<file path="config.mk">
export PLATFORM = ihp-sg13g2
export DESIGN_NAME = hand_row_render
export DESIGN_NICKNAME = d
export VERILOG_FILES = /design/src/rtl/hand_row_render.sv
export SDC_FILE = /design/constraint.sdc
export NUM_CORES = 1
export LEC_CHECK = 0
export BUFFER_PORTS_ARGS = -buffer_cell sg13g2_buf_2
export CAP_MARGIN = 20
export CORE_MARGIN = 17
export CORE_UTILIZATION = 34
export CTS_CLUSTER_DIAMETER = 200
export DETAILED_ROUTE_END_ITERATION = 10
export PLACE_DENSITY_LB_ADDON = 0.08
export SLEW_MARGIN = 40
export SYNTH_ARGS = -nofsm -noshare
export SYNTH_HDL_FRONTEND = slang
export SYNTH_SLANG_ARGS = --single-unit
</file>
<file path="constraint.sdc">
create_clock -name clk_25MHz -period 6.4 [get_ports clk_25MHz]
set_clock_uncertainty 0.15 [all_clocks]
set_input_delay 0.96 -clock clk_25MHz [delete_from_list [all_inputs] [get_ports clk_25MHz]]
set_output_delay 0.96 -clock clk_25MHz [all_outputs]
set_load 0.02 [all_outputs]
</file>
<file path="src/rtl/hand_row_render.sv">
// hand_row_render
// Draws one horizontal row of playing cards on a VGA raster. Each of SLOTS
// slots holds a 6-bit card code (0..53 = card, 54..63 = empty). A running
// slot/offset tracker follows h_cnt without any divider. A 3-stage pipeline
// drives the card pixel memory and merges its data with background and
// highlight colours.
//
// Ports:
//   clk_25MHz   pixel clock
//   rst         asynchronous active-high reset
//   h_cnt/v_cnt VGA column/row; h_cnt advances by 1 per clock within a line
//   valid       display-active flag
//   slot_we/slot_idx/slot_card   slot table write port
//   sel_en/sel_idx               highlighted slot
//   pixel_x/pixel_y/card_type    address to the card pixel memory (stage 1)
//   card_pixel  memory data, valid one clock after the address
//   rgb/rgb_valid               final colour, 3 clocks after h_cnt/v_cnt
//
// Handshake: there is no backpressure. Every clock accepts one raster
// position, and rgb_valid/rgb for it appear exactly three clocks later.
module hand_row_render #(
  parameter int          X0    = 64,
  parameter int          Y0    = 400,
  parameter int          SLOTS = 16,
  parameter int          PITCH = 36,
  parameter logic [11:0] BG    = 12'h063,
  parameter logic [11:0] HL    = 12'hFF0
) (
  input  logic        clk_25MHz,
  input  logic        rst,
  input  logic [9:0]  h_cnt,
  input  logic [9:0]  v_cnt,
  input  logic        valid,
  input  logic        slot_we,
  input  logic [3:0]  slot_idx,
  input  logic [5:0]  slot_card,
  input  logic        sel_en,
  input  logic [3:0]  sel_idx,
  output logic [5:0]  pixel_x,
  output logic [5:0]  pixel_y,
  output logic [5:0]  card_type,
  input  logic [11:0] card_pixel,
  output logic [11:0] rgb,
  output logic        rgb_valid
);

  localparam logic [9:0] X0_L       = 10'(X0);
  localparam logic [9:0] Y0_L       = 10'(Y0);
  localparam logic [9:0] Y_END      = 10'(Y0 + 46);
  localparam logic [4:0] SLOTS_L    = 5'(SLOTS);
  localparam logic [5:0] PITCH_LAST = 6'(PITCH - 1);

  // Slot table. Entries at or above SLOTS are never written and keep the
  // empty code, so the 4-bit tracker can index the array directly.
  logic [5:0] slot_tab [16];

  logic [3:0] slot_q;
  logic [5:0] off_q;
  logic [3:0] frame_cnt;
  logic       blink;

  // Stage 0 (combinational view of the current raster position)
  logic       at_x0;
  logic [3:0] cur_slot;
  logic [5:0] cur_off;
  logic [5:0] cur_code;
  logic [5:0] row0;
  logic       hit0, border0, sel0;

  // Stage 1 / stage 2 flags
  logic s1_hit, s1_valid, s1_border, s1_sel;
  logic s2_hit, s2_valid, s2_border, s2_sel;

  // The tracker reload is applied combinationally so that the cycle with
  // h_cnt==X0 already sees slot 0 / offset 0; the registers then hold the
  // position for the following column.
  always_comb begin
    at_x0    = (h_cnt == X0_L);
    cur_slot = at_x0 ? 4'd0 : slot_q;
    cur_off  = at_x0 ? 6'd0 : off_q;
    cur_code = slot_tab[cur_slot];
    row0     = 6'(v_cnt - Y0_L);
    hit0     = valid && (h_cnt >= X0_L) && (cur_off < 6'd32) &&
               ({1'b0, cur_slot} < SLOTS_L) &&
               (v_cnt >= Y0_L) && (v_cnt < Y_END) && (cur_code <= 6'd53);
    border0  = (cur_off[4:0] == 5'd0) || (cur_off[4:0] == 5'd31) ||
               (row0 == 6'd0) || (row0 == 6'd45);
    sel0     = sel_en && ({1'b0, sel_idx} < SLOTS_L) && (cur_slot == sel_idx);
  end

  // Slot table writes; a write lands at the edge, so the scan in the same
  // cycle still reads the previous code.
  always_ff @(posedge clk_25MHz or posedge rst) begin
    if (rst) begin
      for (int i = 0; i < 16; i++) slot_tab[i] <= 6'd63;
    end else if (slot_we && ({1'b0, slot_idx} < SLOTS_L)) begin
      slot_tab[slot_idx] <= slot_card;
    end
  end

  // Slot/offset tracker; slot saturates at 15 past the end of the row.
  always_ff @(posedge clk_25MHz or posedge rst) begin
    if (rst) begin
      slot_q <= 4'd0;
      off_q  <= 6'd0;
    end else if (cur_off == PITCH_LAST) begin
      off_q  <= 6'd0;
      slot_q <= (cur_slot == 4'd15) ? cur_slot : cur_slot + 4'd1;
    end else begin
      off_q  <= cur_off + 6'd1;
      slot_q <= cur_slot;
    end
  end

  // Frame counter and blink (blink toggles every 16 frames).
  always_ff @(posedge clk_25MHz or posedge rst) begin
    if (rst) begin
      frame_cnt <= 4'd0;
      blink     <= 1'b0;
    end else if ((h_cnt == 10'd0) && (v_cnt == 10'd0)) begin
      frame_cnt <= frame_cnt + 4'd1;
      if (frame_cnt == 4'hF) blink <= ~blink;
    end
  end

  // Stage 1: memory address plus flags. Address is forced to 0 on a miss.
  always_ff @(posedge clk_25MHz or posedge rst) begin
    if (rst) begin
      pixel_x   <= 6'd0;
      pixel_y   <= 6'd0;
      card_type <= 6'd0;
      s1_hit    <= 1'b0;
      s1_valid  <= 1'b0;
      s1_border <= 1'b0;
      s1_sel    <= 1'b0;
    end else begin
      pixel_x   <= hit0 ? {1'b0, cur_off[4:0]} : 6'd0;
      pixel_y   <= hit0 ? row0 : 6'd0;
      card_type <= hit0 ? cur_code : 6'd0;
      s1_hit    <= hit0;
      s1_valid  <= valid;
      s1_border <= border0;
      s1_sel    <= sel0;
    end
  end

  // Stage 2: flags wait for the memory read; card_pixel is valid here.
  always_ff @(posedge clk_25MHz or posedge rst) begin
    if (rst) begin
      s2_hit    <= 1'b0;
      s2_valid  <= 1'b0;
      s2_border <= 1'b0;
      s2_sel    <= 1'b0;
    end else begin
      s2_hit    <= s1_hit;
      s2_valid  <= s1_valid;
      s2_border <= s1_border;
      s2_sel    <= s1_sel;
    end
  end

  // Output colour selection.
  always_ff @(posedge clk_25MHz or posedge rst) begin
    if (rst) begin
      rgb       <= 12'h000;
      rgb_valid <= 1'b0;
    end else begin
      rgb_valid <= s2_valid;
      if (!s2_valid)                                 rgb <= 12'h000;
      else if (s2_hit && s2_sel && s2_border && blink) rgb <= HL;
      else if (s2_hit)                               rgb <= card_pixel;
      else                                           rgb <= BG;
    end
  end

endmodule
</file>
* Word-level counts from Yosys, hierarchy flattened *
Index checks and enable logic that the tools add are counted.

storage, ports and cells
  flip-flop bits (word level) = 149
  input port bits = 51
  output and inout port bits = 31
  word-level logic and storage cells = 91

cells by class
  add/subtract/negate cells = 4
  order comparisons = 8
  eq/ne operators = 7
  multiplexer cells = 17
  bitwise gates (word level) = 3
  reduce and logical (&&, ||, !) cells = 19

operators with widths
  kind                                                                                   number
  96-bit bitwise mux                                                                     1
  6-bit 2-to-1 mux                                                                       7
  12-bit 2-to-1 mux                                                                      3
  6-bit binary-select mux with 4-bit select                                              1
  6-bit demux with 4-bit select                                                          1
  10-bit logical NOT                                                                     2
  6-bit equality test (second input constant)                                            2
  4-bit 2-to-1 mux                                                                       3
  1-bit logical AND                                                                      11
  10-bit by 7-bit equality test with 1-bit output (second input constant)                1
  10-bit by 7-bit greater-or-equal comparator with 1-bit output (second input constant)  1
  10-bit by 9-bit greater-or-equal comparator with 1-bit output (second input constant)  1
  5-bit greater-or-equal comparator (second input constant)                              2
  10-bit by 9-bit less-than comparator with 1-bit output (second input constant)         1
  4-bit inverter with 5-bit output                                                       2
  4-bit by 1-bit adder with 4-bit output (second input constant)                         2
  4-bit equality test (second input constant)                                            2
  6-bit by 1-bit adder with 6-bit output (second input constant)                         1
  6-bit less-or-equal comparator (second input constant)                                 1
  6-bit logical NOT                                                                      1
  6-bit less-than comparator (second input constant)                                     1
  6-bit by 5-bit subtractor with 6-bit output (second input constant)                    1
  5-bit equality test (second input constant)                                            1
  5-bit logical NOT                                                                      1
  other kinds (6)                                                                        8

* Logic depth before layout (Yosys ltp) *
Gate-level depths: netlist of run 1.

  depth after elaboration = 9
  depth in mapped cells = 10
  gate-level depth less buffers = 7

* Least setup slack after synthesis of run 1 *
OpenSTA, ideal clock, no wires.

  path kind = input -> register
  start point = input port h_cnt[4]
  end point = register card_type[2]
  setup time = 0.128 ns
  data arrival time = 2.115 ns
  data required time = 6.122 ns
  setup slack = 4.007 ns
  stages on the path = 9
  buffers on the path = 2
  cell sequence = nor4_2 -> and4_1 -> buf_8 -> nor2_1 -> a221oi_1 -> a21oi_2 -> nand2b_2 -> buf_4 -> a21oi_1

on the way
  longest elaborated chain between the ends = 9
  elaborated cells between the ends (all ways) = 16
  those cells by class = order compare: 3; eq/ne: 1; mux: 6; bitwise: 1; reduce/logical: 5

ends and longest elaborated chain
  what                                                    line  text
  start, declared                                         31    input logic [9:0] h_cnt,
  10-bit by 7-bit equality test with 1-bit output         78    at_x0 = (h_cnt == X0_L);
  4-bit 2-to-1 mux                                        79    cur_slot = at_x0 ? 4'd0 : slot_q;
  4-bit inverter with 5-bit output (not written as such)  81    cur_code = slot_tab[cur_slot];
  6-bit binary-select mux with 4-bit select               81
  6-bit 2-to-1 mux (not written as such) (2 in series)    81
  6-bit less-or-equal comparator                          85    (v_cnt >= Y0_L) && (v_cnt < Y_END) && (cur_code <= 6'd53);
  1-bit logical AND                                       85
  6-bit 2-to-1 mux (*)                                    139   card_type <= hit0 ? cur_code : 6'd0;
  end signal, assigned                                    139
  end, declared                                           41    output logic [5:0] card_type,

Every way passes the cells marked *; elsewhere a longest branch is shown, timed or not. The select of a mux whose other input is x is not followed.
A chain may end at the register's enable or synchronous reset.

* Worst setup path in the final report of run 1 *
Same ends and word-level chain as after synthesis.

==> results of run 1 <==
metal layers:
layer / share of wire / wire length (µm) / vias up
Metal1: - / - / 2820
Metal2: 0.53 / 14000 / 2536
Metal3: 0.45 / 11900 / 71
Metal4: 0.014 / 362 / 4
Metal5: 0.00015 / 4 / -
report_power, final:
group | switching [mW] | total (mW) | internal [mW]
registers | 0.0685 | 1.53 | 1.46
logic | 0.254 | 0.449 | 0.195
clock network | 0.328 | 1.07 | 0.746
kinds of logic (layout without fill, tap and decap cells):
kind of cell	Yosys count	in the layout	share of synthesized area
muxes	25	25	0.0522
and+or+nand+nor	249	249	0.166
buffers and inverters	79	240	0.0464
DFF	149	149	0.583
AOI/OAI and AO/OA	175	175	0.136
xor gates and xnor gates	13	13	0.0151
other	1	1	0.000580
flip-flops by register name, summed over array words and instances, names as in the netlist, 4 cells and up:
name and cells:
pixel_y 6, slot_tab 96, frame_cnt 4, rgb 12, pixel_x 5, card_type 6
off_q 6, slot_q 4
worst max-delay path: cells and delay by family:
kind	cells	cell delay [ns]
buffers and inverters	4	0.70
and+or+nand+nor	2	0.63
AOI/OAI and AO/OA	5	0.71
per-stage QoR:
stage / power [mW] / hold slack [ns] / worst slack, ns / instances
after global routing: 3.18 / 0.0535 / 3.32 / 852
final: 3.06 / 0.0450 / 3.49 / 852
after floorplan: 1.85 / 0.0336 / 2.54 / 691
after detailed placement: 1.99 / 0.0378 / 3.10 / 792
after CTS: 3.07 / 0.0430 / 3.50 / 852
after global placement: 1.99 / 0.0390 / 3.20 / 792
cell type report:
| class | count | area, µm² |
|---|---|---|
| fill | 2227 | 21300 |
| sequential | 149 | 7300 |
| multi-input combinational | 462 | 4620 |
| clock buffer | 49 | 1500 |
| timing repair buffer | 153 | 1260 |
| inverter | 27 | 147 |
| clock inverter | 11 | 59.9 |
| tie | 1 | 7.26 |
layout by cell type (no fill, tap or decap), drive strengths merged, types with 15 or more instances in the layout:
cell and n:
a21oi 56, dfrbpq 149, o21ai 99, nand3 20
mux2 15, nor2 51, nand2b 20, nand2 101
buf 202, inv 38
cells in the mapped netlist, types with 2 or more instances:
cell      count
a221oi_1     10
o21ai_1      99
nand4_1      11
or2_1         3
and4_1        3
nor2_1       50
buf_8         2
buf_1        43
nor4_1        7
a21oi_2       8
nand3_1      20
xor2_1        5
and2_1       10
nand2b_1     19
nand2_1     101
a22oi_1       9
or3_1         2
inv_1        27
nor3_1        8
mux2_1       15
nor2b_1       9
buf_4         2
buf_2         5
a21oi_1      48
xnor2_1       8
mux4_1       10
dfrbpq_1    149
worst min path at each step:
stage               slack, ns   endpoint       from
CTS                      0.04     s2_sel     s1_sel
finish                   0.04     s2_sel     s1_sel
global route             0.05   s2_valid   s1_valid
floorplan                0.03  s2_border  s1_border
global placement         0.04     s2_sel     s1_sel
detailed placement       0.04     s2_sel     s1_sel
==> run_results.csv, run 1 <==
group,metric,value,unit
critical_path,cp_data_arrival_time,3.00,ns
critical_path,crit_path_top_delay_cell,"nand4_1",
outcome,status,"finished, violations left",
global_routing,grt_max_degree,17,
critical_path,critPathMaxStageDelay,0.40,ns
sta,rsz0062_at_grt,"false",
place,port_buffers,80,
outcome,violations,"max-fanout violations",
sta,drv_fanout,1,
cts,post-cts-setup-buffer-count,0,
place,place_congestion,0.466,
sta,hold_viol_final,0,
synthesis,avgSynthCellArea,18.1,µm²
critical_path,cp.required,6.49,ns
synthesis,synth_nets,742,
critical_path,r2r_end,"card_type[2]",
sta,finalCriticalPeriod,2.91,ns
floorplan,tapcell.inserted,0,
synthesis,synthCells,691,
detailed_routing,ant_nets,0,
cts,clockBufferDepth,3,
cts,clkSinkCount,149,
global_routing,use_metal3,0.113,
critical_path,cp-endpoint,"card_type[2]",
synthesis,synth_top_area_share,0.583,
global_routing,antenna_found_initial,0,
critical_path,setup.worst_path.end_class,"register",
synthesis,syn_area,12500,µm²
detailed_routing,wl,26.3,mm
floorplan,die_area,51000,µm²
power,power_density,205,nW/µm²
sta,tightest_slew,0.396,ns
critical_path,crit_top_cell,"buf_1",
critical_path,worstPathCellList,"buf_2 -> nor4_2 -> nand4_1 -> buf_1 -> buf_1 -> a21o_1 -> o21ai_1 -> a22oi_1 -> o21ai_1 -> buf_1 -> a21oi_1",
detailed_routing,avgViaCountPerCell,6.37,
global_routing,busiest_layer,"Metal2",
critical_path,crit_fanout,8,
power,irDropWorstVdd,3.28,mV
synthesis,synthDistinctLibCells,35,
cts,clock_latency,0.37,ns
place,hpwl,20.5,mm
min_path,hold_depth,0,
synthesis,synth_seq_cells,149,
run,max_cap_violations,0,
floorplan,initial_core_util,0.346,
cts,h-tree-depth,5,
finish,layout.nets,894,
sta,slew-limit-headroom,0.842,
synthesis,synth-seq-area-share,0.583,
cts,cts_tree,"done",
detailed_routing,avgRoutedWirePerCell,30.8,µm
synthesis,synth_area_leaders,"dfrbpq_1 (58%), o21ai_1 (7.2%), nand2_1 (5.9%)",
sta,setup_viol,0,
cts,clk_pin_slew_worst_paths,0.03,ns
finish,finalInstanceArea,14900,µm²
cts,ctsResizeCount,0,
critical_path,critPathLaunch,"h_cnt[4]",
floorplan,row_count,50,
finish,post-route-util,0.412,
sta,max_freq,343,MHz
min_path,hold_class,"register to register",
synthesis,synth_top_cell_by_area,"dfrbpq_1",
global_routing,grt_pass1_wl,41.3,mm
global_routing,use_metal2,0.173,
sta,min_period_over_period,0.455,
sta,tns,0,ns
detailed_routing,first_pass_iters,4,
critical_path,rr_startpoint,"slot_q[0]",
finish,final_layout_size_suffix_gt1_frac,0.165,
critical_path,worst_r2r_path_depth,10,
finish,syn2layout_area_growth,19.1,%
detailed_routing,drt_iter0_markers,214,
global_routing,grtUsageTotal,0.0701,
detailed_routing,routed-via-count,5431,
synthesis,yosys_warnings,1,
cts,cts_made_buffers,49,
cts,cts-root-buf,"buf_8",
detailed_routing,drc,0,
critical_path,start_kind,"input port",
floorplan,core_area,36200,µm²
floorplan,ios,82,
global_routing,grt_pass1_vias,5869,
finish,antenna_cells,0,
critical_path,reg2reg_slack,3.62,ns
cts,hold_buffers,0,
floorplan,fp.dieW,226,µm
floorplan,die_h,226,µm
synthesis,ys.flop_type,"dfrbpq_1",
global_routing,grt_overflow,0,
place,placedInstanceArea,13300,µm²
sta,maxSlewViolCount,0,
global_routing,grt_util_metal4,0.000428,
critical_path,crit_type,"input port to register",
power,p_leak,1420,nW
Note: power is estimated with default switching activity, not from simulation.
==> run 2, diff against run 1 <==
==> constraint.sdc (replaced) <==
create_clock -name clk_25MHz -period 2.3 [get_ports clk_25MHz]
set_clock_uncertainty 0.15 [all_clocks]
set_input_delay 0.345 -clock clk_25MHz [delete_from_list [all_inputs] [get_ports clk_25MHz]]
set_output_delay 0.345 -clock clk_25MHz [all_outputs]
set_load 0.02 [all_outputs]
==> run_results.csv, run 2 (synthesis results as in run 1) <==
group,metric,value,unit
cts,h-tree-depth,5,
sta,tns,0,ns
floorplan,die_h,226,µm
detailed_routing,drc,0,
min_path,hold_class,"input port to register",
critical_path,start_kind,"register",
power,combPwrFrac,0.154,
global_routing,grt_pass1_vias,6001,
detailed_routing,wl_metal2,14.2,mm
global_routing,grt_overflow,0,
place,place_congestion,0.476,
finish,layout.nets,923,
min_path,hold_path.startpoint,"slot_card[2]",
power,p_leak,1400,nW
sta,setup_viol,0,
cts,clkSinkCount,149,
floorplan,initial_core_util,0.346,
finish,final_cell_mix,"dfrbpq_1 (149), nand2_1 (101), o21ai_1 (99)",
floorplan,ios,82,
floorplan,core_area,36200,µm²
global_routing,antenna_found_initial,0,
finish,reg_top3,"slot_tab (96), rgb (12)",
place,hpwl,21.6,mm
place,post-place-ws,0.114,ns
place,port_buffers,80,
detailed_routing,first_pass_iters,4,
sta,hold_viol_final,0,
critical_path,crit_type,"register to register",
global_routing,grtUsageTotal,0.0747,
sta,max_freq,489,MHz
finish,regMostFlops,"slot_tab",
critical_path,setup.worst_path.end_class,"register",
critical_path,rr_startpoint,"slot_q[0]",
finish,nFillCells,2191,
sta,tightest_slew,0.404,ns
finish,syn2layout_area_growth,22.8,%
detailed_routing,ant_nets,0,
sta,finalCriticalPeriod,2.04,ns
sta,drv_fanout,1,
power,clockPowerShare,0.349,
floorplan,tapcell.inserted,0,
outcome,violations,"max-fanout violations",
run,max_cap_violations,0,
finish,final_common_cell,"dfrbpq_1",
outcome,status,"finished, violations left",
sta,min_period_over_period,0.889,
power,internal-power,6.75,mW
detailed_routing,drt_iter0_markers,214,
floorplan,fp.dieW,226,µm
critical_path,critPathLaunch,"slot_q[0]",
cts,clk_pin_slew_worst_paths,0.03,ns
finish,final_layout_size_suffix_gt1_frac,0.177,
power,power_density,560,nW/µm²
cts,cts_tree,"done",
critical_path,cp.required,2.40,ns
sta,rsz0062_at_grt,"false",
floorplan,row_count,50,
finish,antenna_cells,0,
detailed_routing,wl,28.0,mm
power,irDropWorstVdd,8.50,mV
finish,seq_area,7300,µm²
global_routing,grt_max_degree,17,
sta,maxSlewViolCount,0,
floorplan,die_area,51000,µm²
sta,slew-limit-headroom,0.839,
cts,clock_latency,0.37,ns
power,seqPwrFrac,0.497,
power,p_sw_frac,0.215,
sta,setup_ws,0.255,ns
detailed_routing,routed-via-count,5566,
cts,clockBufferDepth,3,
finish,multi_input_area,4620,µm²
critical_path,cp_data_arrival_time,2.14,ns
detailed_routing,wl_metal4,324,µm
global_routing,grt_pass1_wl,42.9,mm
cts,cts-root-buf,"buf_8",
detailed_routing,avgViaCountPerCell,6.32,
critical_path,crit_fanout,8,
detailed_routing,avgRoutedWirePerCell,31.8,µm
cts,cts_made_buffers,49,
detailed_routing,wl_metal3,13.5,mm
power,p_sw,1.85,mW
cts,post-cts-setup-buffer-count,0,
finish,largest_reg_flops,96,
==> run 2: path summary, 6_finish.rpt <==
path	depth (start not counted)	slack [ns]	end
hold reg to reg	0	0.04	s2_border
hold / removal	2	0.02	slot_tab[38]
setup / recovery	9	0.26	pixel_x[0]
setup reg to reg	9	0.26	pixel_x[0]
min in group asynchronous	3	0.21	blink
max in group asynchronous	5	1.28	slot_tab[46]
==> run 2: layout make-up <==
class                           count  share of cell area
Clock buffer                       49              0.0979
Clock inverter                     11             0.00390
Inverter                           27             0.00969
Multi-Input combinational cell    462               0.301
Sequential cell                   149               0.475
Tie cell                            1            0.000472
Timing Repair Buffer              182               0.112
==> run 2: per-stage QoR <==
| stage | cell area, µm² | instances | hold slack (ns) | utilization | total power [mW] |
|---|---|---|---|---|---|
| floorplan | 12500 | 691 | 0.0336 | - | 5.14 |
| global placement | 13500 | 801 | 0.0389 | 0.372 | 5.61 |
| detailed placement | 13500 | 801 | 0.0382 | 0.372 | 5.61 |
| CTS | 15300 | 879 | 0.000383 | 0.423 | 8.66 |
| global route | 15400 | 881 | 0.00106 | 0.424 | 8.96 |
| finish | 15400 | 881 | 0.0231 | 0.424 | 8.60 |
==> run 2: power by group through the flow <==
stage               clock [mW]  sequential, mW  combinational, mW
CTS                       3.04            4.28               1.33
floorplan                    0            4.22              0.914
finish                    3.01            4.28               1.32
global placement             0            4.30               1.30
global route              3.17            4.32               1.48
detailed placement           0            4.31               1.31
==> run 2: metal layers <==
| metal | part of all wire | track usage | vias to the layer above |
|---|---|---|---|
| Metal5 | 0 | 0 | - |
| Metal4 | 0.012 | 0 | 0 |
| Metal3 | 0.48 | 0.126 | 43 |
| Metal2 | 0.51 | 0.178 | 2647 |
| Metal1 | - | - | 2876 |
==> run 2: what timing repair did <==
item	CTS	global route
hold buffers	18	2
endpoints found under the hold margin	23	2
gates resized for setup	0	1
endpoints found under the setup margin	0	8
==> run 2: critical path: stages (launching register included) <==
cell and delay (ns):
dfrbpq_1 0.31, buf_8 0.15, buf_1 0.12, mux2_1 0.18, a221oi_1 0.24, a221oi_1 0.20, a21oi_2 0.16, nand2b_2 0.17
buf_2 0.16, a21oi_1 0.08
==> run 3, diff against run 2 <==
--- a/config.mk
+++ b/config.mk
@@ -5,6 +5,7 @@
 export SDC_FILE = /design/constraint.sdc
 export NUM_CORES = 1
 export LEC_CHECK = 0
+export ABC_AREA = 1
 export BUFFER_PORTS_ARGS = -buffer_cell sg13g2_buf_2
 export CAP_MARGIN = 20
 export CORE_MARGIN = 17
==> run_results.csv, run 3 <==
group,metric,value,unit
sta,finalCriticalPeriod,2.02,ns
detailed_routing,drc,0,
place,port_buffers,80,
floorplan,ios,82,
global_routing,antenna_found_initial,0,
critical_path,critPathMaxStageDelay,0.38,ns
detailed_routing,drt_iter0_markers,234,
cts,clockBufferDepth,3,
detailed_routing,ant_nets,0,
sta,setup_viol,0,
cts,post-cts-setup-buffer-count,0,
synthesis,syn_area,12700,µm²
floorplan,initial_core_util,0.349,
sta,drv_fanout,1,
finish,nFillCells,2237,
floorplan,die_area,51600,µm²
critical_path,path_buf_inv,2,
finish,antenna_cells,0,
synthesis,yosys-top-cells-count,"dfrbpq_1 (149), nand2_1 (137), o21ai_1 (105)",
cts,cts_tree,"done",
power,irDropWorstVdd,21.2,mV
synthesis,synth_seq_cells,149,
floorplan,die_h,227,µm
global_routing,grt_overflow,0,
critical_path,worst_r2r_path_depth,11,
detailed_routing,avgRoutedWirePerCell,29.0,µm
finish,multi_input_area,4410,µm²
cts,hold_buffers,19,
synthesis,synth-seq-area-share,0.575,
place,dp_cells,894,
critical_path,cp-endpoint,"pixel_y[1]",
run,max_cap_violations,0,
sta,hold_viol_final,0,
power,power_density,567,nW/µm²
critical_path,setup.worst_path.end_class,"register",
synthesis,synth_area_leaders,"dfrbpq_1 (58%), nand2_1 (7.8%), o21ai_1 (7.5%)",
cts,clkSinkCount,149,
cts,ctsResizeCount,0,
place,place_congestion,0.462,
power,total_power,8.77,mW
sta,tns,0,ns
outcome,status,"finished, violations left",
synthesis,synth_nets,823,
floorplan,tapcell.inserted,0,
critical_path,start_kind,"register",
sta,slew-limit-headroom,0.851,
critical_path,reg2reg_slack,0.28,ns
finish,regMostFlops,"slot_tab",
cts,h-tree-depth,5,
sta,max_freq,496,MHz
cts,clk_pin_slew_worst_paths,0.03,ns
power,p_leak,1410,nW
global_routing,grt_pass1_wl,43.4,mm
sta,tightest_slew,0.375,ns
finish,post-route-util,0.425,
finish,final_layout_size_suffix_gt1_frac,0.188,
synthesis,avgSynthCellArea,16.4,µm²
finish,layout.nets,1015,
critical_path,cp_data_arrival_time,2.12,ns
sta,rsz0062_at_grt,"false",
finish,layoutNonFillerInstCount,973,
floorplan,row_count,50,
critical_path,worstPathCellList,"buf_1 -> nand3_1 -> o21ai_1 -> nand3b_1 -> nor2b_1 -> nor2_2 -> nor2_2 -> nand2_2 -> nand2_2 -> buf_1 -> nor2b_2",
place,placedInstanceArea,13600,µm²
critical_path,r2r_end,"pixel_y[1]",
critical_path,cp.required,2.40,ns
place,hpwl,21.7,mm
synthesis,ys.flop_type,"dfrbpq_1",
global_routing,grt_max_degree,17,
cts,cts-root-buf,"buf_8",
global_routing,grtUsageTotal,0.0739,
critical_path,cp_top_family,"simple AND/OR/NAND/NOR gates",
critical_path,critPathLaunch,"slot_q[0]",
finish,largest_reg_flops,96,
critical_path,path_depth,11,
outcome,violations,"max-fanout violations",
finish,final_cell_mix,"dfrbpq_1 (149), nand2_1 (137), o21ai_1 (105)",
detailed_routing,routed-via-count,5763,
synthesis,synthCells,772,
synthesis,yosysMostFrequentCell,"dfrbpq_1",
sta,min_period_over_period,0.876,
cts,cts_made_buffers,49,
cts,clock_latency,0.37,ns
finish,seq_area,7300,µm²
finish,syn2layout_area_growth,21.8,%
finish,finalInstanceArea,15500,µm²
detailed_routing,avgViaCountPerCell,5.92,
synthesis,yosys_warnings,1,
critical_path,crit_type,"register to register",
finish,final_common_cell,"dfrbpq_1",
synthesis,synthDistinctLibCells,35,
finish,reg_top3,"slot_tab (96), rgb (12)",
detailed_routing,wl,28.2,mm
critical_path,crit_path_top_delay_cell,"nand3_1",
critical_path,crit_fanout,8,
synthesis,synth_top_cell_by_area,"dfrbpq_1",
critical_path,rr_startpoint,"slot_q[0]",
floorplan,core_area,36400,µm²
synthesis,synth_top_area_share,0.575,
global_routing,grt_pass1_vias,6171,
sta,maxSlewViolCount,0,
floorplan,fp.dieW,227,µm
detailed_routing,first_pass_iters,4,
min_path,hold_class,"input port to register",
==> run 3: layout make-up <==
type                       instances  area share
multi-input combinational        501       0.285
clock buffer                      49      0.0973
clock inverter                    11     0.00387
sequential                       149       0.472
timing repair buffer             189       0.114
tie                                1    0.000469
inverter                          73      0.0266
==> run 3: worst min path at each step <==
stage	slack [ns]	cells past startpoint	start	endpoint
6_report	0.03	2	slot_card[3]	slot_tab[87]
5_1_grt	0.01	3	sel_idx[0]	s1_sel
4_1_cts	0.003	2	slot_card[3]	slot_tab[69]
3_5_place_dp	0.04	0	s1_sel	s2_sel
3_3_place_gp	0.04	0	s1_sel	s2_sel
2_1_floorplan	0.03	0	s1_border	s2_border
==> run 3: where the power goes <==
| group | total, mW | switching (mW) | internal [mW] |
|---|---|---|---|
| sequential | 4.23 | 0.158 | 4.07 |
| clock | 2.99 | 0.910 | 2.07 |
| combinational | 1.55 | 0.918 | 0.635 |
==> run 3: metal layers <==
layer / vias up / track usage / routed length [µm]
Metal2: 2665 / 0.184 / 15100
Metal4: 0 / 0 / 511
Metal3: 67 / 0.118 / 12600
Metal5: - / 0 / 0
Metal1: 3031 / - / -
==> run 3: cell families after synthesis <==
kind of cell | after synthesis | share of synthesized area
simple gates | 335 | 0.221
compound gates | 157 | 0.116
flops | 149 | 0.575
buf+inv | 121 | 0.0766
xor+xnor | 9 | 0.0103
other cells | 1 | 0.000572
==> run 3: worst reg2reg max path: cells and delay by family (launching register included) <==
kind,cells,stage delay [ns]
AO/OA/AOI/OAI,1,0.17
buffers and inverters,2,0.38
AND/OR/NAND/NOR,8,0.93
flip-flops,1,0.28
==> run 3: through the flow <==
step / hold slack, ns / setup slack [ns]
2_1_floorplan: 0.0336 / 0.301
3_3_place_gp: 0.0372 / 0.0688
3_5_place_dp: 0.0380 / 0.0281
4_1_cts: 0.00307 / 0.277
5_1_grt: 0.0105 / 0.103
6_report: 0.0284 / 0.284
